## src/rtl/calc_pkg.sv

```systemverilog
// Shared types for the calculator program sequencer: opcodes, program entry layout, FSM states.
package calc_pkg;

   localparam int unsigned ENTRY_W = 16;
   localparam int unsigned DATA_W  = 8;
   localparam int unsigned OP_W    = 4;
   localparam int unsigned FLAG_W  = 3;
   localparam int unsigned STEPS_W = 5;

   typedef enum logic [OP_W-1:0] {
      OP_ADD = 4'h0,
      OP_SUB = 4'h1,
      OP_OR  = 4'h2,
      OP_AND = 4'h3,
      OP_XOR = 4'h4,
      OP_LSL = 4'h5,
      OP_LSR = 4'h6,
      OP_ASR = 4'h7,
      OP_NEG = 4'h8,
      OP_INV = 4'h9,
      OP_REV = 4'hA,
      OP_LT  = 4'hD,
      OP_GT  = 4'hE,
      OP_EQU = 4'hF
   } opcode_t;

   // op stays a raw code so the unnamed 0xB/0xC values pass through to the core untouched
   typedef struct packed {
      logic              last;
      logic [FLAG_W-1:0] mask;
      logic [OP_W-1:0]   op;
      logic [DATA_W-1:0] operand;
   } prog_entry_t;

   typedef enum logic [2:0] {
      S_IDLE,
      S_SETUP,
      S_PULSE,
      S_SETTLE,
      S_DONE
   } seq_state_t;

endpackage

```

## src/rtl/calc_prog_mem.sv

```systemverilog
// Program store: DEPTH x ENTRY_W register file, synchronous write, asynchronous read, no reset.
module calc_prog_mem
   import calc_pkg::*;
#(
   parameter int unsigned DEPTH = 8
) (
   input  logic                     clk,
   input  logic                     we_i,
   input  logic [$clog2(DEPTH)-1:0] waddr_i,
   input  prog_entry_t              wdata_i,
   input  logic [$clog2(DEPTH)-1:0] raddr_i,
   output prog_entry_t              rdata_c_o
);

   prog_entry_t mem_q [DEPTH];

   always_ff @(posedge clk) begin
      if (we_i) begin
         mem_q[waddr_i] <= wdata_i;
      end
   end

   assign rdata_c_o = mem_q[raddr_i];

endmodule

```

## src/rtl/calc_seq_ctrl.sv

```systemverilog
// Program sequencer for the 8-bit calculator core: issues stored (op, operand) steps,
// captures result/flags after a settle window, and stops on last entry or a flag match.
module calc_seq_ctrl
   import calc_pkg::*;
#(
   parameter int unsigned DEPTH         = 8,
   parameter int unsigned SETTLE_CYCLES = 2
) (
   input  logic                     clk,
   input  logic                     rst_n,
   input  logic                     ena,
   input  logic                     load_valid,
   input  logic [$clog2(DEPTH)-1:0] load_addr,
   input  logic [ENTRY_W-1:0]       load_entry,
   input  logic                     start,
   input  logic                     abort,
   output logic [DATA_W-1:0]        core_operand,
   output logic [OP_W-1:0]          core_op,
   output logic                     core_strobe,
   input  logic [DATA_W-1:0]        core_result,
   input  logic [FLAG_W-1:0]        core_flags,
   output logic [DATA_W-1:0]        result,
   output logic [FLAG_W-1:0]        flags,
   output logic [STEPS_W-1:0]       steps,
   output logic                     busy,
   output logic                     done,
   output logic                     early_stop
);

   localparam int unsigned PC_W  = $clog2(DEPTH);
   localparam int unsigned CNT_W = (SETTLE_CYCLES > 1) ? $clog2(SETTLE_CYCLES) : 1;

   seq_state_t         state_q, state_d;
   logic [PC_W-1:0]    pc_q, pc_d;
   logic [CNT_W-1:0]   cnt_q, cnt_d;
   logic [OP_W-1:0]    op_q, op_d;
   logic [DATA_W-1:0]  operand_q, operand_d;
   logic               strobe_q, strobe_d;
   logic [DATA_W-1:0]  result_q, result_d;
   logic [FLAG_W-1:0]  flags_q, flags_d;
   logic [STEPS_W-1:0] steps_q, steps_d;
   logic               busy_q, busy_d;
   logic               done_q, done_d;
   logic               early_q, early_d;

   logic               mem_we_c;
   prog_entry_t        rd_entry_c;

   calc_prog_mem #(
      .DEPTH (DEPTH)
   ) u_prog_mem (
      .clk       (clk),
      .we_i      (mem_we_c),
      .waddr_i   (load_addr),
      .wdata_i   (prog_entry_t'(load_entry)),
      .raddr_i   (pc_q),
      .rdata_c_o (rd_entry_c)
   );

   // Next-state and registered-output decode
   always_comb begin
      state_d   = state_q;
      pc_d      = pc_q;
      cnt_d     = cnt_q;
      op_d      = op_q;
      operand_d = operand_q;
      result_d  = result_q;
      flags_d   = flags_q;
      steps_d   = steps_q;
      early_d   = early_q;
      mem_we_c  = 1'b0;

      unique case (state_q)
         S_IDLE: begin
            mem_we_c = load_valid;
            if (start && ena) begin
               state_d = S_SETUP;
               pc_d    = '0;
               steps_d = '0;
               early_d = 1'b0;
            end
         end
         S_SETUP: begin
            op_d      = rd_entry_c.op;
            operand_d = rd_entry_c.operand;
            state_d   = S_PULSE;
         end
         S_PULSE: begin
            cnt_d   = '0;
            state_d = S_SETTLE;
         end
         S_SETTLE: begin
            if (cnt_q == CNT_W'(SETTLE_CYCLES - 1)) begin
               result_d = core_result;
               flags_d  = core_flags;
               steps_d  = steps_q + STEPS_W'(1);
               if ((core_flags & rd_entry_c.mask) != '0) begin
                  early_d = 1'b1;
                  state_d = S_DONE;
               end else if (rd_entry_c.last || (pc_q == PC_W'(DEPTH - 1))) begin
                  state_d = S_DONE;
               end else begin
                  pc_d    = pc_q + PC_W'(1);
                  state_d = S_SETUP;
               end
            end else begin
               cnt_d = cnt_q + CNT_W'(1);
            end
         end
         S_DONE: begin
            state_d = S_IDLE;
         end
         default: begin
            state_d = S_IDLE;
         end
      endcase

      // abort wins over every transition and discards any capture in flight
      if (abort && busy_q) begin
         state_d  = S_IDLE;
         pc_d     = pc_q;
         result_d = result_q;
         flags_d  = flags_q;
         steps_d  = steps_q;
         early_d  = early_q;
      end

      strobe_d = (state_d == S_PULSE);
      busy_d   = (state_d == S_SETUP) || (state_d == S_PULSE) || (state_d == S_SETTLE);
      done_d   = (state_d == S_DONE);
   end

   always_ff @(posedge clk) begin
      if (!rst_n) begin
         state_q   <= S_IDLE;
         pc_q      <= '0;
         cnt_q     <= '0;
         op_q      <= '0;
         operand_q <= '0;
         strobe_q  <= 1'b0;
         result_q  <= '0;
         flags_q   <= '0;
         steps_q   <= '0;
         busy_q    <= 1'b0;
         done_q    <= 1'b0;
         early_q   <= 1'b0;
      end else begin
         state_q   <= state_d;
         pc_q      <= pc_d;
         cnt_q     <= cnt_d;
         op_q      <= op_d;
         operand_q <= operand_d;
         strobe_q  <= strobe_d;
         result_q  <= result_d;
         flags_q   <= flags_d;
         steps_q   <= steps_d;
         busy_q    <= busy_d;
         done_q    <= done_d;
         early_q   <= early_d;
      end
   end

   assign core_op      = op_q;
   assign core_operand = operand_q;
   assign core_strobe  = strobe_q;
   assign result       = result_q;
   assign flags        = flags_q;
   assign steps        = steps_q;
   assign busy         = busy_q;
   assign done         = done_q;
   assign early_stop   = early_q;

endmodule

```

## config.mk

```make
export PLATFORM = asap7
export DESIGN_NAME = calc_seq_ctrl
export DESIGN_NICKNAME = d
export VERILOG_FILES = /design/src/rtl/calc_pkg.sv /design/src/rtl/calc_prog_mem.sv /design/src/rtl/calc_seq_ctrl.sv
export SDC_FILE = /design/constraint.sdc
export NUM_CORES = 1
export LEC_CHECK = 0
export ABC_CLOCK_PERIOD_IN_PS = 330
export BUFFER_PORTS_ARGS = -buffer_cell BUFx2_ASAP7_75t_R
export CORE_AREA = 3 3 18.9 19.1
export CORNER = TC
export DETAILED_ROUTE_END_ITERATION = 8
export DIE_AREA = 0 0 21.9 22.1
export PLACE_DENSITY = 0.62
export SYNTH_ARGS = -nofsm -noshare
export SYNTH_HDL_FRONTEND = slang
export SYNTH_SLANG_ARGS = --single-unit
```

## constraint.sdc

```tcl
# times in ps, capacitances in fF
create_clock -name clk -period 330 [get_ports clk]
set_input_delay 49.5 -clock clk [delete_from_list [all_inputs] [get_ports clk]]
set_output_delay 49.5 -clock clk [all_outputs]
set_load 3 [all_outputs]
```

## asap7_excerpts/config.mk

```make
# Some lines of asap7/config.mk
# The design's config.mk overrides what is set with ?=.
export DONT_USE_CELLS          = *x1p*_ASAP7* *xp*_ASAP7*
export DONT_USE_CELLS          += SDF* ICG*
export IO_PLACER_H             ?= M4
export IO_PLACER_V             ?= M5
export PLACE_DENSITY ?= 0.60
export MIN_ROUTING_LAYER       ?= M2
export MIN_CLK_ROUTING_LAYER   ?= M4
export MAX_ROUTING_LAYER       ?= M7
```

## asap7_excerpts/tech.lef

```lef
# Some lines of asap7/lef/asap7_tech_1x_201209.lef
LAYER M2
  TYPE ROUTING ;
  DIRECTION HORIZONTAL ;
  WIDTH 0.018 ;
  PITCH 0.045 0.036 ;
END M2
LAYER M3
  TYPE ROUTING ;
  DIRECTION VERTICAL ;
  PITCH 0.036 ;
  WIDTH 0.018 ;
END M3
LAYER M4
  TYPE ROUTING ;
  DIRECTION HORIZONTAL ;
  PITCH 0.048 ;
  WIDTH 0.024 ;
END M4
LAYER M5
  TYPE ROUTING ;
  DIRECTION VERTICAL ;
  PITCH 0.048 ;
  WIDTH 0.024 ;
END M5
LAYER M6
  TYPE ROUTING ;
  DIRECTION HORIZONTAL ;
  PITCH 0.064 ;
  WIDTH 0.032 ;
END M6
LAYER M7
  TYPE ROUTING ;
  DIRECTION VERTICAL ;
  PITCH 0.064 ;
  WIDTH 0.032 ;
  TYPE ROUTING ;
  DIRECTION VERTICAL ;
END M7
# Some lines of asap7/lef/asap7sc7p5t_28_R_1x_220121a.lef
SITE asap7sc7p5t
  CLASS CORE ;
  SIZE 0.054 BY 0.270 ;
END asap7sc7p5t
```

## asap7_excerpts/setRC.tcl

```tcl
# Some lines of asap7/setRC.tcl
# Resistance in kohm and capacitance in fF, per um of wire. Final timing uses extracted values instead.
set_layer_rc -layer M2 -resistance 4.62311E-02 -capacitance 1.84542E-01
set_layer_rc -layer M3 -resistance 3.63251E-02 -capacitance 1.53955E-01
set_layer_rc -layer M4 -resistance 2.03083E-02 -capacitance 1.89434E-01
set_layer_rc -layer M5 -resistance 1.93005E-02 -capacitance 1.71593E-01
set_layer_rc -layer M6 -resistance 1.18619E-02 -capacitance 1.76146E-01
set_layer_rc -layer M7 -resistance 1.25311E-02 -capacitance 1.47030E-01
set_wire_rc -signal -resistance 3.23151E-02 -capacitance 1.73323E-01
set_wire_rc -clock -resistance 5.13971E-02 -capacitance 1.44549E-01
```

## asap7_excerpts/cells.lib

```liberty
/* Excerpt of the cell library that the flow read, with its values unchanged. Cells: for some kinds
   of gate, the type with the most total area after synthesis (run 1). It also covers part of the
   worst setup path after layout (run 1). Some of that path's arcs have their delay table, in full.
   Of an arc's conditions, only those that set its delay on the path are kept. Units and nominal
   conditions, the same in each file, are given once. Other cells, attributes and tables are
   omitted. */
/* asap7/lib/NLDM/asap7sc7p5t_AO_RVT_TT_nldm_211120.lib.gz */
library (asap7sc7p5t_AO_RVT_TT_nldm_211120) {
  delay_model : table_lookup;
  capacitive_load_unit (1,ff);
  leakage_power_unit : "1pW";
  time_unit : "1ps";
  voltage_unit : "1V";
  input_threshold_pct_fall : 50;
  input_threshold_pct_rise : 50;
  nom_temperature : 25;
  nom_voltage : 0.7;
  output_threshold_pct_fall : 50;
  output_threshold_pct_rise : 50;
  slew_lower_threshold_pct_fall : 10;
  slew_lower_threshold_pct_rise : 10;
  slew_upper_threshold_pct_fall : 90;
  slew_upper_threshold_pct_rise : 90;
  operating_conditions (PVT_0P7V_25C) {
    process : 1;
    temperature : 25;
    voltage : 0.7;
  }
  lu_table_template (delay_template_7x7_x1) {
    variable_1 : input_net_transition;
    variable_2 : total_output_net_capacitance;
  }
  cell (AO21x1_ASAP7_75t_R) {
    area : 0.08748;
    leakage_power () {
      value : 121.333;
    }
    pin (Y) {
      direction : output;
      function : "(A1 * A2) + (B)";
      timing () {
        related_pin : "B";
        timing_sense : positive_unate;
        timing_type : combinational;
        when : "(!A1 * A2)";
        cell_fall (delay_template_7x7_x1) {
          index_1 ("5, 10, 20, 40, 80, 160, 320");
          index_2 ("0.72, 1.44, 2.88, 5.76, 11.52, 23.04, 46.08");
          values ( \
            "20.81, 23.8612, 29.1279, 38.7999, 57.5879, 94.9455, 169.559", \
            "22.0584, 25.1099, 30.3734, 40.0511, 58.8442, 96.2096, 170.819", \
            "24.6174, 27.6486, 32.9208, 42.6057, 61.4042, 98.7667, 173.379", \
            "28.9417, 32.0751, 37.433, 47.1668, 65.987, 103.329, 177.942", \
            "35.149, 38.4277, 43.9538, 53.8348, 72.8262, 110.203, 184.794", \
            "44.1108, 47.6239, 53.3742, 63.4855, 82.4563, 120.003, 194.66", \
            "57.3373, 61.3034, 67.5283, 77.9373, 96.9572, 134.506, 209.271" \
          );
        }
      }
    }
    pin (A1) {
      direction : input;
      capacitance : 0.556025;
    }
    pin (A2) {
      direction : input;
      capacitance : 0.57002;
    }
    pin (B) {
      direction : input;
      capacitance : 0.570737;
    }
  }
}
/* asap7/lib/NLDM/asap7sc7p5t_OA_RVT_TT_nldm_211120.lib.gz */
library (asap7sc7p5t_OA_RVT_TT_nldm_211120) {
  lu_table_template (delay_template_7x7_x1) {
    variable_1 : input_net_transition;
    variable_2 : total_output_net_capacitance;
  }
  cell (OA211x2_ASAP7_75t_R) {
    area : 0.11664;
    pin (Y) {
      direction : output;
      function : "(A1 * B * C) + (A2 * B * C)";
      timing () {
        related_pin : "B";
        timing_sense : positive_unate;
        timing_type : combinational;
        when : "(A1 * !A2 * C)";
        cell_rise (delay_template_7x7_x1) {
          index_1 ("5, 10, 20, 40, 80, 160, 320");
          index_2 ("1.44, 2.88, 5.76, 11.52, 23.04, 46.08, 92.16");
          values ( \
            "26.8818, 31.0281, 37.9467, 50.1632, 73.3095, 118.95, 209.947", \
            "28.1596, 32.3016, 39.224, 51.4423, 74.5994, 120.24, 211.237", \
            "30.5514, 34.6914, 41.607, 53.8302, 76.9886, 122.632, 213.629", \
            "35.2752, 39.3389, 46.2939, 58.5393, 81.6918, 127.335, 218.341", \
            "41.9264, 46.1961, 53.2508, 65.6439, 88.9359, 134.556, 225.561", \
            "51.2386, 55.7007, 62.8966, 75.3575, 98.6888, 144.629, 235.633", \
            "61.6495, 66.6284, 74.2375, 86.9493, 110.284, 155.894, 247.075" \
          );
        }
      }
    }
    pin (A1) {
      direction : input;
      capacitance : 0.488092;
    }
    pin (A2) {
      direction : input;
      capacitance : 0.516908;
    }
    pin (B) {
      direction : input;
      capacitance : 0.393812;
    }
    pin (C) {
      direction : input;
      capacitance : 0.404454;
    }
  }
  cell (OA21x2_ASAP7_75t_R) {
    area : 0.10206;
    leakage_power () {
      value : 177.822;
    }
    pin (Y) {
      direction : output;
      function : "(A1 * B) + (A2 * B)";
    }
    pin (A1) {
      direction : input;
      capacitance : 0.554684;
    }
    pin (A2) {
      direction : input;
      capacitance : 0.584891;
    }
    pin (B) {
      direction : input;
      capacitance : 0.572654;
    }
  }
}
/* asap7/lib/NLDM/asap7sc7p5t_SEQ_RVT_TT_nldm_220123.lib */
library (asap7sc7p5t_SEQ_RVT_TT_nldm_220123) {
  lu_table_template (delay_template_7x7) {
    variable_1 : input_net_transition;
    variable_2 : total_output_net_capacitance;
  }
  cell (DFFHQNx1_ASAP7_75t_R) {
    area : 0.2916;
    leakage_power () {
      value : 229.737;
    }
    pin (QN) {
      direction : output;
      function : "IQN";
    }
    pin (CLK) {
      direction : input;
      capacitance : 0.474736;
    }
    pin (D) {
      direction : input;
      capacitance : 0.558822;
    }
    ff (IQN,IQNN) {
      clocked_on : "CLK";
      next_state : "!D";
    }
  }
  cell (DFFHQNx2_ASAP7_75t_R) {
    area : 0.30618;
    pin (QN) {
      direction : output;
      function : "IQN";
      timing () {
        related_pin : "CLK";
        timing_sense : non_unate;
        timing_type : rising_edge;
        cell_fall (delay_template_7x7) {
          index_1 ("5, 10, 20, 40, 80, 160, 320");
          index_2 ("1.44, 2.88, 5.76, 11.52, 23.04, 46.08, 92.16");
          values ( \
            "56.9558, 62.9899, 72.3888, 86.116, 108.148, 147.468, 223.07", \
            "58.7106, 64.7409, 74.138, 87.8668, 109.908, 149.25, 224.819", \
            "62.0202, 68.0518, 77.445, 91.1746, 113.219, 152.559, 228.128", \
            "67.6857, 73.7106, 83.1076, 96.8401, 118.874, 158.205, 233.794", \
            "75.4957, 81.5261, 90.9239, 104.661, 126.75, 166.058, 241.624", \
            "85.8979, 91.923, 101.313, 115.049, 137.086, 176.45, 252.002", \
            "99.8237, 105.834, 115.222, 128.96, 151.034, 190.395, 266.077" \
          );
        }
      }
    }
    pin (CLK) {
      direction : input;
      capacitance : 0.474859;
    }
    pin (D) {
      direction : input;
      capacitance : 0.559029;
    }
    ff (IQN,IQNN) {
      clocked_on : "CLK";
      next_state : "!D";
    }
  }
}
/* asap7/lib/NLDM/asap7sc7p5t_SIMPLE_RVT_TT_nldm_211120.lib.gz */
library (asap7sc7p5t_SIMPLE_RVT_TT_nldm_211120) {
  cell (AND2x2_ASAP7_75t_R) {
    area : 0.08748;
    leakage_power () {
      value : 149.786;
    }
    pin (Y) {
      direction : output;
      function : "(A * B)";
    }
    pin (A) {
      direction : input;
      capacitance : 0.483326;
    }
    pin (B) {
      direction : input;
      capacitance : 0.526322;
    }
  }
  cell (NOR2x1_ASAP7_75t_R) {
    area : 0.08748;
    leakage_power () {
      value : 82.0628;
    }
    pin (Y) {
      direction : output;
      function : "(!A * !B)";
    }
    pin (A) {
      direction : input;
      capacitance : 1.00136;
    }
    pin (B) {
      direction : input;
      capacitance : 1.01718;
    }
  }
}
```

**Yosys cells after proc, flatten, opt, wreduce, memory -nomap -nowiden**

Memory sizes are Yosys's and may differ from the RTL's. A register that Yosys moved wholly into a read port is not among the register bits.
Index checks and enable logic that the tools add are counted.

- Register bits: 39
- Memory bits (writable): 128
- Input bits: 36
- Output and inout port bits: 32
- Logic and storage cells: 69
- Memories kept: 1

Memories:

| memory | words | width | read ports | clocked after Yosys merged registers in | wr ports | RTL line | text |
|---|---|---|---|---|---|---|---|
| u_prog_mem.mem_q | 8 | 16 | 1 | 1 | 1 | calc_prog_mem.sv:15 | `prog_entry_t mem_q [DEPTH];` |

- Add/subtract/negate cells: 3
- Equal/unequal tests: 13
- Mux-type cells: 25
- Bitwise operators: 2
- Reductions and logical operators: 13

Operator list:

| kind | number |
|---|---|
| 3-bit 2-to-1 mux | 11 |
| 3-bit by 2-bit equality test with 1-bit output (second input constant) | 4 |
| 3-bit case mux with 4 select lines | 1 |
| 5-bit 2-to-1 mux | 2 |
| 2-bit != test (second input constant) | 5 |
| 5-bit case mux with 2 select lines | 1 |
| 1-bit 2-to-1 mux | 7 |
| 3-bit by 1-bit equality test with 1-bit output (second input constant) | 2 |
| 3-bit equality test (second input constant) | 2 |
| 3-bit case mux with 2 select lines | 1 |
| 6-bit AND reduction | 1 |
| 5-bit by 1-bit adder with 5-bit output (second input constant) | 1 |
| 5-bit AND reduction | 1 |
| 1-bit case mux with 2 select lines | 2 |
| 4-bit AND reduction | 1 |
| 2-bit nonzero test | 2 |
| 3-bit by 1-bit adder with 3-bit output (second input constant) | 1 |
| 3-bit bitwise AND | 1 |
| 3-bit zero test | 1 |
| 1-bit logical OR | 3 |
| 3-bit AND reduction | 1 |
| 3-bit nonzero test | 1 |
| 1-bit logical AND | 2 |
| 1-bit adder (second input constant) | 1 |
| 1-bit inverter | 1 |

**Logic depth before layout (Yosys ltp)**

Gate-level depths: netlist (run 1).

- Depth in word-level cells: 10
- Gate-level depth with buffers: 8
- Mapped depth without buffers: 6

**By module**

From an unflattened synthesis (run 1), not the netlist that was laid out.

- Cells, all modules: 845
- Area, all modules: 108.854 um^2

Modules (own cells, without submodules):

| module | instances | cells an instance | area each (um^2) | sequential area each (um^2) |
|---|---|---|---|---|
| calc_prog_mem | 1 | 652 | 84.127 | 37.325 |
| calc_seq_ctrl | 1 | 193 | 24.728 | 11.081 |

**Least setup slack after synthesis (run 1)**

OpenSTA, ideal clock, no wires.

- Kind: register -> register
- Start point: reg (tool-made name)
- End point: reg (tool-made name)
- Setup time: 20.3 ps
- Arrival time: 264.8 ps
- Data required time: 309.7 ps
- Slack: 44.8 ps
- Cell stages (with the launch flop): 8
- Buffers on the path: 1
- Clock period less this slack: 285.2 ps
- Cells stage by stage: DFFHQNx1 INVx3 BUFx6f OAI21x1 AO222x2 NOR3x1 AND5x1 AO211x2

**The excerpt's cells in the synthesized netlist (run 1)**

Cells by type:

| library cell | number | area (um^2) |
|---|---|---|
| DFFHQNx1 | 169 | 49.280 |
| AO21x1 | 143 | 12.510 |
| NOR2x1 | 114 | 9.973 |
| OA21x2 | 60 | 6.124 |
| AND2x2 | 61 | 5.336 |
| OA211x2 | 38 | 4.432 |
| types not in the excerpt (33) | 264 | 23.328 |
| total | 849 | 110.983 |

**Worst setup path after layout (run 1), arc by arc**

Loads are pin plus wire capacitance. Wire resistance can move a delay away from a plain table lookup.

- Kind: register -> register
- Clock arrival at the launching flip-flop: 83.4 ps

Arcs:

| library cell | arc | edge in and out | input wire delay (ps) | input slew (ps) | load (fF) | cell delay (ps) |
|---|---|---|---|---|---|---|
| DFFHQNx2 | CLK to QN | rise to fall | 0.0 | 16.1 | 9.43 | 83.5 |
| BUFx6f | A to Y | fall to fall | 1.4 | 57.7 | 31.07 | 37.1 |
| AND2x2 | B to Y | fall to fall | 23.7 | 84.4 | 0.60 | 38.6 |
| AO21x1 | B to Y | fall to fall | 0.0 | 10.2 | 0.61 | 21.7 |
| OA21x2 | A2 to Y | fall to fall | 0.0 | 10.0 | 1.38 | 24.9 |
| OAI21x1 | B to Y | fall to rise | 0.1 | 12.7 | 0.43 | 7.6 |
| OA211x2 | B to Y | rise to rise | 0.0 | 16.8 | 0.79 | 27.9 |
| OA21x2 | A1 to Y | rise to rise | 0.1 | 13.2 | 0.59 | 21.4 |

- Arrival time: 371.6 ps
- Data required time: 400.5 ps
- Slack: 28.9 ps

==> results of run 1 <==
## synth_stat cells (2+ instances only)
master,n,area share (%)
AND3x2,4,0.37
BUFx2,43,2.8
NOR2x1,114,9.0
INVx1,58,2.3
AND2x2,61,4.8
AO32x1,2,0.21
OA21x2,60,5.5
OAI21x1,28,2.9
NAND2x1,54,4.3
INVx2,2,0.11
DFFHQNx1,169,44
OR4x1,3,0.28
AND4x1,3,0.28
BUFx6f,3,0.39
AO31x2,2,0.42
OA211x2,38,4.0
AOI21x1,2,0.21
OR2x2,5,0.39
OR3x1,15,1.2
AO211x2,6,1.3
AO21x1,143,11
BUFx3,8,0.63
AND3x1,10,0.79
## cell families (layout without fill, tap and decap cells)
| family | Yosys count | in the layout | share of synthesized area, % |
|---|---|---|---|
| XOR/XNOR | 2 | 2 | 0.302 |
| buffers and inverters | 116 | 202 | 6.41 |
| AND/OR/NAND/NOR | 274 | 274 | 22.1 |
| flip-flops | 169 | 169 | 44.4 |
| AO/OA/AOI/OAI | 288 | 288 | 26.8 |
## state kept, by name (all words and copies together) (netlist names), named ones only
| name | flops |
|---|---|
| busy | 1 |
| cnt_q | 1 |
| core_op | 4 |
| core_operand | 8 |
| core_strobe | 1 |
| early_stop | 1 |
| flags | 3 |
| pc_q | 3 |
| result | 8 |
| state_q | 3 |
| steps | 5 |
| u_prog_mem.mem_q | 128 |
## final timing paths
kind                                          from                                to  slack [ps]  cells past startpoint
hold reg to reg   u_prog_mem.mem_q[4][6]$_DFFE_PP_  u_prog_mem.mem_q[4][6]$_DFFE_PP_          65                      2
setup reg to reg                          register           core_op[1]$_SDFFE_PN0P_          29                      7
hold / removal                               abort            core_strobe$_SDFF_PN0_           9                      4
setup / recovery                          register           core_op[1]$_SDFFE_PN0P_          29                      7
## metal layers
| metal | vias up | routed length (µm) | global-route usage, % |
|---|---|---|---|
| M3 | 269 | 972 | 10.1 |
| M7 | - | 0 | 0 |
| M6 | 0 | 0 | 0 |
| M1 | 2987 | - | - |
| M2 | 3924 | 1060 | 14.0 |
| M4 | 58 | 173 | 1.67 |
| M5 | 0 | 74 | 1.78 |
## critical path: cells and delay by family, from the launching register on
family,cells,cell delay [ps]
compound gates,5,103
simple gates,1,39
buf+inv,1,37
flops,1,84
## cells in the final DEF, fill, tap and decap left out, types with 6 or more instances in the layout
cell type  count
NOR2x1       114
NAND2x1       54
AND3x1        10
DFFHQNx1     167
AO211x2        6
BUFx10        19
OR3x1         15
INVx5          6
BUFx2         86
OA21x2        60
INVx1         58
OAI21x1       28
AO21x1       143
BUFx3         17
BUFx6f        10
OA211x2       38
AND2x2        61
## stage by stage
step	instance area, µm²	instances	setup WS (ps)	hold slack, ps
floorplan	111	849	44.8	57.7
global route	124	1051	19.7	3.43
detailed placement	118	1004	31.1	64.8
CTS	124	1050	32.9	0.762
global placement	118	1004	34.5	65.1
finish	124	1051	28.9	8.89
## cell type report
class	count	area [µm²]	share of cell area [%]
clock buffers	25	4.75	3.82
clock inverters	6	0.612	0.492
inverters	61	2.73	2.19
multi-input cells	564	54.6	43.9
flip-flops and latches	169	49.3	39.6
well taps	116	3.38	2.72
repair buffers	110	9.00	7.23
## power by group through the flow
stage	clock [mW]	sequential (mW)	combinational (mW)
after floorplan	0	0.957	0.418
after global placement	0	0.969	0.459
after detailed placement	0	0.967	0.462
after CTS	0.543	0.948	0.467
after global routing	0.563	0.955	0.491
final	0.536	0.947	0.466
## timing repair
item	in CTS	in global routing
hold buffers	15	1
hold endpoints to repair	117	3
gates resized for setup	0	0
setup endpoints to repair	0	0
==> reports/qor.txt, run 1 <==
Gpl congestion = 0.530
Core area = 249 µm²
Total Wirelength = 2280 µm
Final worst-path cycle share = 91.2%
Die area = 484 µm²
Antenna cells = 0
Status = completed
Yosys cell types = 39
LEAKAGE = 111 nW
Filler cell count = 1315
Synth Cell Area = 111 µm²
Tmin final = 301 ps
Detailed placement HPWL = 1540 µm
H-Tree Depth = 4
Switch Pwr = 0.508 mW
Routed WL per cell = 2.17 µm
Net Count, Synth = 885
Seq/Total Area, Yosys = 44.4%
Slew headroom = 61.7%
#FFs+latches synth = 169
CP max FO = 40
Remaining Overflow, GRT = 0
PD cells = 15700 nW/µm²
Syn-to-layout area delta = 12.1%
Synthesized instance count = 849
CTS buffer count = 17
Startpoint class of the critical path = register
Total Routing Usage GR = 5.65%
Most common cell on crit path = OA21x2
Critical path arrival = 372 ps
Pin count of the biggest net entering global routing = 41
Via count = 7238
DRC = 0
Worst endpoint required time = 401 ps
Antenna Nets Post-Route = 0
Vias in the first global route = 6573
Combinational share of power = 23.9%
Maximum VDD drop = 4.38 mV
FP Rows = 58
Synth warnings = 1
Max incr delay on CP = 84 ps
Kind of critical path = register to register
Post-CTS setup buffer count = 0
Crit-path slowest cell = DFFHQNx2
Clock sink total = 169
Initial drt markers = 151
Hold/Removal Path Class = primary input to register
Crit. End Element = register
Clock latency on the worst-skew pair = 85 ps
First-pass GRT wire length = 3530 µm
Top_reg_cell synth = DFFHQNx1
Clock share of power = 27.5%
Async SR Flop Fraction = 0%
Cells along the critical path = BUFx6f, AND2x2, AO21x1, OA21x2, OAI21x1, OA211x2, OA21x2
RSZ-0062 raised after global routing = false
Setup TNS = 0 ps
Die height = 22.1 µm
Syn Area/Cell = 0.131 µm²
Max Clock Freq = 3320 MHz
Post-layout util = 50.0%
Worst-path clk slew = 17 ps
Pre-Repair DR Iteration Count = 4
Ports = 68
Layout Nets = 959
Clk_skew = 6.00 ps
Internal power = 1.44 mW
Slew @ Worst Pin = 123 ps
Die width = 21.9 µm
Share of cells above drive strength 1 = 35.3%
Final number of setup-violating endpoints = 0
Port buffer count = 67
Switching Share = 26.0%
Via-per-instance ratio = 6.89
Clock buffer depth = 2
Final Hold Fails = 0
Max-Cap Viols = 0
Overall power = 1.95 mW
Starting density of the core = 44.6%
Pins Over Slew Limit = 0
Flop pwr share = 48.6%
Root Buffer Master = BUFx4
CTS tree = built
No activity file was read; power rests on OpenSTA's default activity.
==> run 2: changes to the inputs <==
--- a/config.mk
+++ b/config.mk
@@ -7,11 +7,13 @@
 export LEC_CHECK = 0
 export ABC_CLOCK_PERIOD_IN_PS = 330
 export BUFFER_PORTS_ARGS = -buffer_cell BUFx2_ASAP7_75t_R
-export CORE_AREA = 3 3 18.9 19.1
+export CORE_AREA = 3 3 18.7 18.9
 export CORNER = TC
 export DETAILED_ROUTE_END_ITERATION = 8
-export DIE_AREA = 0 0 21.9 22.1
+export DIE_AREA = 0 0 21.7 21.9
 export PLACE_DENSITY = 0.62
 export SYNTH_ARGS = -nofsm -noshare
 export SYNTH_HDL_FRONTEND = slang
+export SYNTH_HIERARCHICAL = 1
+export SYNTH_MINIMUM_KEEP_SIZE = 0
 export SYNTH_SLANG_ARGS = --single-unit
==> run 2 against run 1 <==
Compared with the run above:
- hold slack better by 4.4 ps
- flip-flop and latch count down 3
- critical endpoint is now pc_q[2]$_SDFFE_PN0P_
- largest power group unchanged
- cell count up 4.3%
- power up 3.5%
- the run now ends with negative setup slack unresolved
- largest cell class unchanged
- utilization up 1.5 points
- sequential share of layout area down 1.3 points
==> reports/qor.txt, run 2 <==
Syn-to-layout area delta = 16.1%
Combinational share of power = 22.7% (-1.2 points)
Worst R2R Path Depth = 9 (+2)
Top cell type's share of synthesized area = 44.5% (+0.065 points)
Failing checks = negative setup slack
Routed wl M3 = 988 µm (+1.6%)
Clk_skew = 5.53 ps (-0.470 ps)
Synth warnings = 33 (+32)
Synth cell count leaders = DFFHQNx1, NAND2x1, INVx1, NOR2x1, AO21x1
Remaining Overflow, GRT = 0 (unchanged)
Commonest non-fill, non-tap cell in the layout = DFFHQNx1
Yosys cell types = 33 (-15%)
Starting density of the core = 44.4% (-0.25 points)
Flop pwr share = 48.0% (-0.6 points)
DRC = 0 (unchanged)
Synthesized instance count = 845 (-0.47%)
Cell with the most instances after synthesis = DFFHQNx1
First-pass GRT wire length = 3520 µm (-0.14%)
Root Buffer Master = BUFx4
Detailed placement HPWL = 1610 µm (+4.4%)
CP top delay family = simple AND/OR/NAND/NOR gates
Vias in the first global route = 6506 (-1.0%)
CTS buffer count = 17 (unchanged)
Area leader, netlist = DFFHQNx1
Routed WL per cell = 2.09 µm (-3.5%)
Clock buffer depth = 2 (unchanged)
Crit. End Element = register
Via-per-instance ratio = 6.64 (-3.6%)
RSZ-0062 raised after global routing = true
Top_reg_cell synth = DFFHQNx1
Core area = 245 µm² (-1.4%)
Antenna Nets Post-Route = 0 (unchanged)
Syn Area/Cell = 0.129 µm² (-1.5%)
Clock sink total = 166 (-1.8%)
FP Rows = 58 (unchanged)
Total Wirelength = 2290 µm (+0.61%)
Port buffer count = 67 (unchanged)
Post-layout util = 51.5% (+1.5 points)
LEAKAGE = 120 nW (+8.0%)
Die area = 475 µm² (-1.8%)
Layout Nets = 1003 (+4.6%)
Die width = 21.7 µm (-0.91%)
Tmin final = 385 ps (+84.4 ps)
Hold/Removal Path Class = primary input to register
Startpoint class of the critical path = register
CP max FO = 7 (-83%)
CTS tree = built
Switch Pwr = 0.528 mW (+4.0%)
Final Worst Setup Slack = -55.5 ps (-84.4 ps)
Pins Over Slew Limit = 0 (unchanged)
Final Hold Fails = 0 (unchanged)
Most common cell on crit path = NAND2x1
Hold Crit Depth = 3 (-1)
Final number of setup-violating endpoints = 12 (+12)
Share of cells above drive strength 1 = 36.4% (+1.1 points)
Pre-Repair DR Iteration Count = 4 (unchanged)
Status = finished with violations
Async SR Flop Fraction = 0% (unchanged)
Die height = 21.9 µm (-0.90%)
H-Tree Depth = 4 (unchanged)
Max FFs per register = 128 (unchanged)
Total Routing Usage GR = 5.74% (+0.092 points)
Max incr delay on CP = 78 ps (-6 ps)
Maximum VDD drop = 5.05 mV (+15%)
Ports = 68 (unchanged)
Slew @ Worst Pin = 111 ps (-12.0 ps)
WL M2 = 1080 µm (+2.5%)
Seq/Total Area, Yosys = 44.5% (+0.065 points)
Switching Share = 26.2% (+0.12 points)
Clock share of power = 29.3% (+1.8 points)
Final worst-path cycle share = 117% (+26 points)
Number of buffers and inverters on the critical path = 1 (unchanged)
Hold WS = 13.3 ps (+4.41 ps)
Via count = 7274 (+0.50%)
Internal power = 1.49 mW (+3.3%)
Initial drt markers = 157 (+4.0%)
Max-Cap Viols = 0 (unchanged)
Kind of critical path = register to register
PD cells = 16000 nW/µm² (+1.9%)
Net Count, Synth = 881 (-0.45%)
Worst-path clk slew = 17 ps (about the same)
Worst R2R Setup Slack = -55 ps (-84 ps)
Worst endpoint required time = 401 ps (about the same)
Largest reg by FF count = u_prog_mem/mem_q
Cells along the critical path = INVx4, NAND2x1, OA211x2, OR4x1, AO222x2, OR5x1, NAND2x1, AND5x1, OA21x2
Synth Cell Area = 109 µm² (-1.9%)
M4 wire len = 157 µm (-9.2%)
Clock latency on the worst-skew pair = 86 ps (about the same)
Overall power = 2.02 mW (+3.5%)
Hold EP = result[6]$_SDFFE_PN0P_
Design area = 126 µm² (+1.6%)
Pin count of the biggest net entering global routing = 61 (+49%)
#FFs+latches synth = 166 (-1.8%)
Reg2reg end = pc_q[2]$_SDFFE_PN0P_
Min-delay src = core_result[6]
Placed inst area = 118 µm² (about the same)
Slew headroom = 65.4% (+3.8 points)
Max Clock Freq = 2590 MHz (-22%)
Area contributors post-synth = DFFHQNx1, OA211x2, NAND2x1
Most frequent cells in the layout = DFFHQNx1, NAND2x1, INVx1
Crit-path slowest cell = DFFHQNx2
Worst r2r src = pc_q[1]$_SDFFE_PN0P_
Antenna cells = 0 (unchanged)
Gpl congestion = 0.524 (-1.3%)
Critical path arrival = 456 ps (+85 ps)
## run 2: changes by cell type after synthesis, sizes merged, moves of 4 or more
cell and delta:
AND2 -56, AND3 -9, AND4 +4, AO21 -45, AO211 -6, AOI21 +5, INV +45, NAND2 +54
NOR2 -11, OA21 -20, OA211 +52, OAI21 -28, OR2 +10, OR4 +16
## run 2: cell families after synthesis
| kind of cell | share of synthesized area (%) |
|---|---|
| compound gates | 22.4 |
| xor+xnor | 0.147 |
| buf+inv | 9.35 |
| flops | 44.5 |
| simple gates | 23.7 |
## run 2: worst max-delay path by stage
stage                     depth (start not counted)                   end  slack, ps                  from
after global routing                             10  pc_q[2]$_SDFFE_PN0P_        -66  pc_q[0]$_SDFFE_PN0P_
after detailed placement                          9  pc_q[2]$_SDFFE_PN0P_        -70  pc_q[1]$_SDFFE_PN0P_
final                                             9  pc_q[2]$_SDFFE_PN0P_        -55  pc_q[1]$_SDFFE_PN0P_
after CTS                                         9  pc_q[2]$_SDFFE_PN0P_        -54  pc_q[1]$_SDFFE_PN0P_
after global placement                            9  pc_q[2]$_SDFFE_PN0P_        -66  pc_q[1]$_SDFFE_PN0P_
after floorplan                                  11  pc_q[2]$_SDFFE_PN0P_        -93  pc_q[0]$_SDFFE_PN0P_
## run 2: per-layer routing
layer / global-route usage [%] / share of wire [%] / vias to the layer above
M1: - / - / 3051
M3: 10.2 / 43 / 244
M6: 0 / 0 / 0
M5: 1.74 / 2.7 / 0
M2: 14.4 / 47 / 3930
M7: 0 / 0 / -
M4: 1.76 / 6.8 / 49
## run 2: timing repair
action,in CTS,in global routing
cloned,2,0
hold buffers,20,0
pin swaps,12,2
resized for setup,8,3
endpoints found under the setup margin,16,17
setup buffers,5,0
endpoints found under the hold margin,128,0
## run 2: per-stage QoR
step | TNS, ps | worst slack [ps] | cells
2_1_floorplan | -418 | -93.4 | 845
3_3_place_gp | -556 | -65.6 | 1037
3_5_place_dp | -559 | -69.5 | 1037
4_1_cts | -354 | -54.1 | 1096
5_1_grt | -452 | -66.3 | 1096
6_report | -307 | -55.5 | 1096
## run 2: power groups by stage
stage	clock, mW	sequential (mW)	combinational (mW)
2_1_floorplan	0	0.983	0.357
3_3_place_gp	0	0.990	0.450
3_5_place_dp	0	0.989	0.451
4_1_cts	0.596	0.970	0.459
5_1_grt	0.616	0.977	0.483
6_report	0.590	0.969	0.457
## run 2: tightest hold or removal path, cell delays in order
cell	delay (ps)
BUFx2	13
OR3x1	12
OA211x2	22
## run 2: final cells by class
type | count | area [µm²]
Clock inverter | 5 | 0.700
Tap cell | 116 | 3.38
Inverter | 106 | 4.77
Multi-Input combinational cell | 521 | 50.3
Timing Repair Buffer | 153 | 13.1
Clock buffer | 27 | 5.54
Fill cell | 1267 | 119
Sequential cell | 166 | 48.4
Timing Repair inverter | 2 | 0.131
==> run 3: changes to the inputs <==
--- a/config.mk
+++ b/config.mk
@@ -11,7 +11,8 @@
 export CORNER = TC
 export DETAILED_ROUTE_END_ITERATION = 8
 export DIE_AREA = 0 0 21.7 21.9
-export PLACE_DENSITY = 0.62
+export PLACE_DENSITY = 0.69
+export SETUP_SLACK_MARGIN = 5.0
 export SYNTH_ARGS = -nofsm -noshare
 export SYNTH_HDL_FRONTEND = slang
 export SYNTH_HIERARCHICAL = 1
==> constraint.sdc (replaced) <==
# times in ps, capacitances in fF
create_clock -name clk -period 330 [get_ports clk]
set_input_delay 49.5 -clock clk [delete_from_list [all_inputs] [get_ports clk]]
set_output_delay 49.5 -clock clk [all_outputs]
set_load 2 [all_outputs]
==> run 3 against run 2 <==
Compared with the run above:
- the run still ends with negative setup slack unresolved
- cell count decreased by 0.73%
- flip-flop and latch count unchanged
- hold slack got worse by 2.0 ps
- via count increased by 1.2%
- first-iteration DRC count increased by 50%
- critical path depth increased by 1
- clock skew increased by 1.4 ps
- setup slack got worse by 0.83 ps
- clock power increased by 1%
- largest power group unchanged
==> reports/qor.txt, run 3 (synthesis results as in run 2) <==
Antenna Nets Post-Route = 0 (unchanged)
Worst-path clk slew = 19 ps (about the same)
Core area = 245 µm² (unchanged)
Detailed placement HPWL = 1530 µm (-5.0%)
Total Routing Usage GR = 5.54% (-0.20 points)
Via-per-instance ratio = 6.76 (+1.9%)
Die area = 475 µm² (unchanged)
Pin count of the biggest net entering global routing = 55 (-9.8%)
Max incr delay on CP = 62 ps (-16 ps)
Crit. End Element = register
Startpoint class of the critical path = register
Tmin final = 386 ps (+0.833 ps)
Hold WS = 11.3 ps (-1.99 ps)
Hold/Removal Path Class = primary input to register
Crit-path slowest cell = DFFHQNx1
CP max FO = 10 (+3)
Final worst-path cycle share = 117% (+0.25 points)
Combinational share of power = 22.3% (-0.4 points)
Cells along the critical path = INVx3, BUFx12f, NAND2x1, OA211x2, OR4x1, AO222x2, OR5x1, NAND2x1, AND5x1, OA21x2
Post-layout util = 51.5% (about the same)
Flop pwr share = 48.1% (about the same)
Clock sink total = 166 (unchanged)
Clock buffer depth = 2 (unchanged)
Die height = 21.9 µm (unchanged)
Antenna cells = 0 (unchanged)
Design area = 126 µm² (about the same)
Total Wirelength = 2240 µm (-2.1%)
Internal power = 1.50 mW (+0.44%)
Filler cell count = 1259 (-0.63%)
Vias in the first global route = 6590 (+1.3%)
First-pass GRT wire length = 3420 µm (-2.8%)
FP Rows = 58 (unchanged)
DRC = 0 (unchanged)
CTS buffer count = 17 (unchanged)
Die width = 21.7 µm (unchanged)
Max-Cap Viols = 0 (unchanged)
Worst endpoint required time = 401 ps (about the same)
Initial drt markers = 235 (+50%)
Largest reg by FF count = u_prog_mem/mem_q
Starting density of the core = 44.4% (unchanged)
Kind of critical path = register to register
PD cells = 15900 nW/µm² (about the same)
WL M2 = 1030 µm (-4.9%)
Clock share of power = 29.6% (+0.3 points)
Gpl congestion = 0.531 (+1.4%)
Max FFs per register = 128 (unchanged)
Via count = 7360 (+1.2%)
Most common cell on crit path = NAND2x1
Switching Share = 25.7% (-0.43 points)
Ports = 68 (unchanged)
Status = finished with violations
Port buffer count = 67 (unchanged)
Clock latency on the worst-skew pair = 87 ps (about the same)
Failing checks = negative setup slack
M4 wire len = 159 µm (+1.3%)
Final Worst Setup Slack = -56.3 ps (-0.833 ps)
Remaining Overflow, GRT = 0 (unchanged)
Routed WL per cell = 2.06 µm (-1.4%)
Routed wl M3 = 1000 µm (+1.3%)
Commonest non-fill, non-tap cell in the layout = DFFHQNx1
Maximum VDD drop = 4.80 mV (-4.9%)
Slew @ Worst Pin = 112 ps (+1.37 ps)
Slew headroom = 65.0% (-0.43 points)
Syn-to-layout area delta = 16.0% (about the same)
Pins Over Slew Limit = 0 (unchanged)
Overall power = 2.01 mW (-0.14%)
Max Clock Freq = 2590 MHz (-0.22%)
Root Buffer Master = BUFx4
CTS tree = built
Setup TNS = -238 ps (+69.6 ps)
Switch Pwr = 0.518 mW (-1.8%)
LEAKAGE = 120 nW (+0.56%)
Layout Nets = 995 (-0.80%)
Final number of setup-violating endpoints = 7 (-5)
Most frequent cells in the layout = DFFHQNx1, NAND2x1, INVx1
Critical path arrival = 457 ps (about the same)
Clk_skew = 6.97 ps (+1.44 ps)
Final Hold Fails = 0 (unchanged)
Share of cells above drive strength 1 = 35.8% (-0.63 points)
RSZ-0062 raised after global routing = true
H-Tree Depth = 4 (unchanged)
Pre-Repair DR Iteration Count = 4 (unchanged)
Placed inst area = 117 µm² (-0.67%)
==> run 3: cell types whose count changed in the layout (fill, tap and decap cells not counted) <==
cell and change:
INVx4 -1, BUFx24 -1, BUFx6f -2, INVx3 -1, INVx2 -1, DFFHQNx1 +1
BUFx12f +3, BUFx4f -1, BUFx8 +1, DFFHQNx2 -1, BUFx2 -1, BUFx3 -8
BUFx10 +4
==> run 3: path summary, 6_finish.rpt <==
check	startpoint	end	slack, ps	cells after the start
max	pc_q[1]$_SDFFE_PN0P_	pc_q[2]$_SDFFE_PN0P_	-56	10
min	load_entry[4]	u_prog_mem/mem_q[1][4]$_DFFE_PP_	11	3
max reg2reg	pc_q[1]$_SDFFE_PN0P_	pc_q[2]$_SDFFE_PN0P_	-56	10
min reg2reg	steps[3]$_SDFFE_PN0P_	steps[3]$_SDFFE_PN0P_	57	1
==> run 3: critical path: cells and delay by family (launching register included) <==
family / cells / cell delay (ps)
simple gates: 5 / 160
buf+inv: 2 / 45
flops: 1 / 62
compound gates: 3 / 103
==> run 3: power by group through the flow <==
stage | clock network, mW | logic (mW) | registers (mW)
2_1_floorplan | 0 | 0.353 | 0.983
3_3_place_gp | 0 | 0.438 | 0.990
3_5_place_dp | 0 | 0.442 | 0.989
4_1_cts | 0.602 | 0.449 | 0.970
5_1_grt | 0.621 | 0.472 | 0.977
6_report | 0.597 | 0.448 | 0.969
==> run 3: timing repair <==
item	in CTS	in global routing
gates resized for setup	8	17
hold buffers	20	0
pin swaps	8	4
setup buffers	1	1
endpoints found under the setup margin	17	17
hold endpoints to repair	130	0
gates cloned	1	3
==> run 3: per-stage QoR <==
stage / std cells / worst slack [ps]
detailed placement: 1030 / -76.1
CTS: 1084 / -54.0
global placement: 1030 / -72.3
finish: 1088 / -56.3
global route: 1088 / -65.8
floorplan: 845 / -93.4
==> run 3: final cells by class <==
| class | instances | area [µm²] | share of cell area, % |
|---|---|---|---|
| clock buffers | 28 | 5.73 | 4.54 |
| clock inverters | 4 | 0.627 | 0.496 |
| inverters | 106 | 4.75 | 3.76 |
| multi-input cells | 521 | 50.3 | 39.8 |
| flip-flops and latches | 166 | 48.4 | 38.3 |
| well taps | 116 | 3.38 | 2.68 |
| repair buffers | 147 | 13.1 | 10.4 |
==> run 3: layer usage <==
layer	share of wire, %	track usage (%)
M4	7.1	1.91
M6	0	0
M3	45	10.0
M7	0	0
M5	2.4	1.49
M2	46	13.6
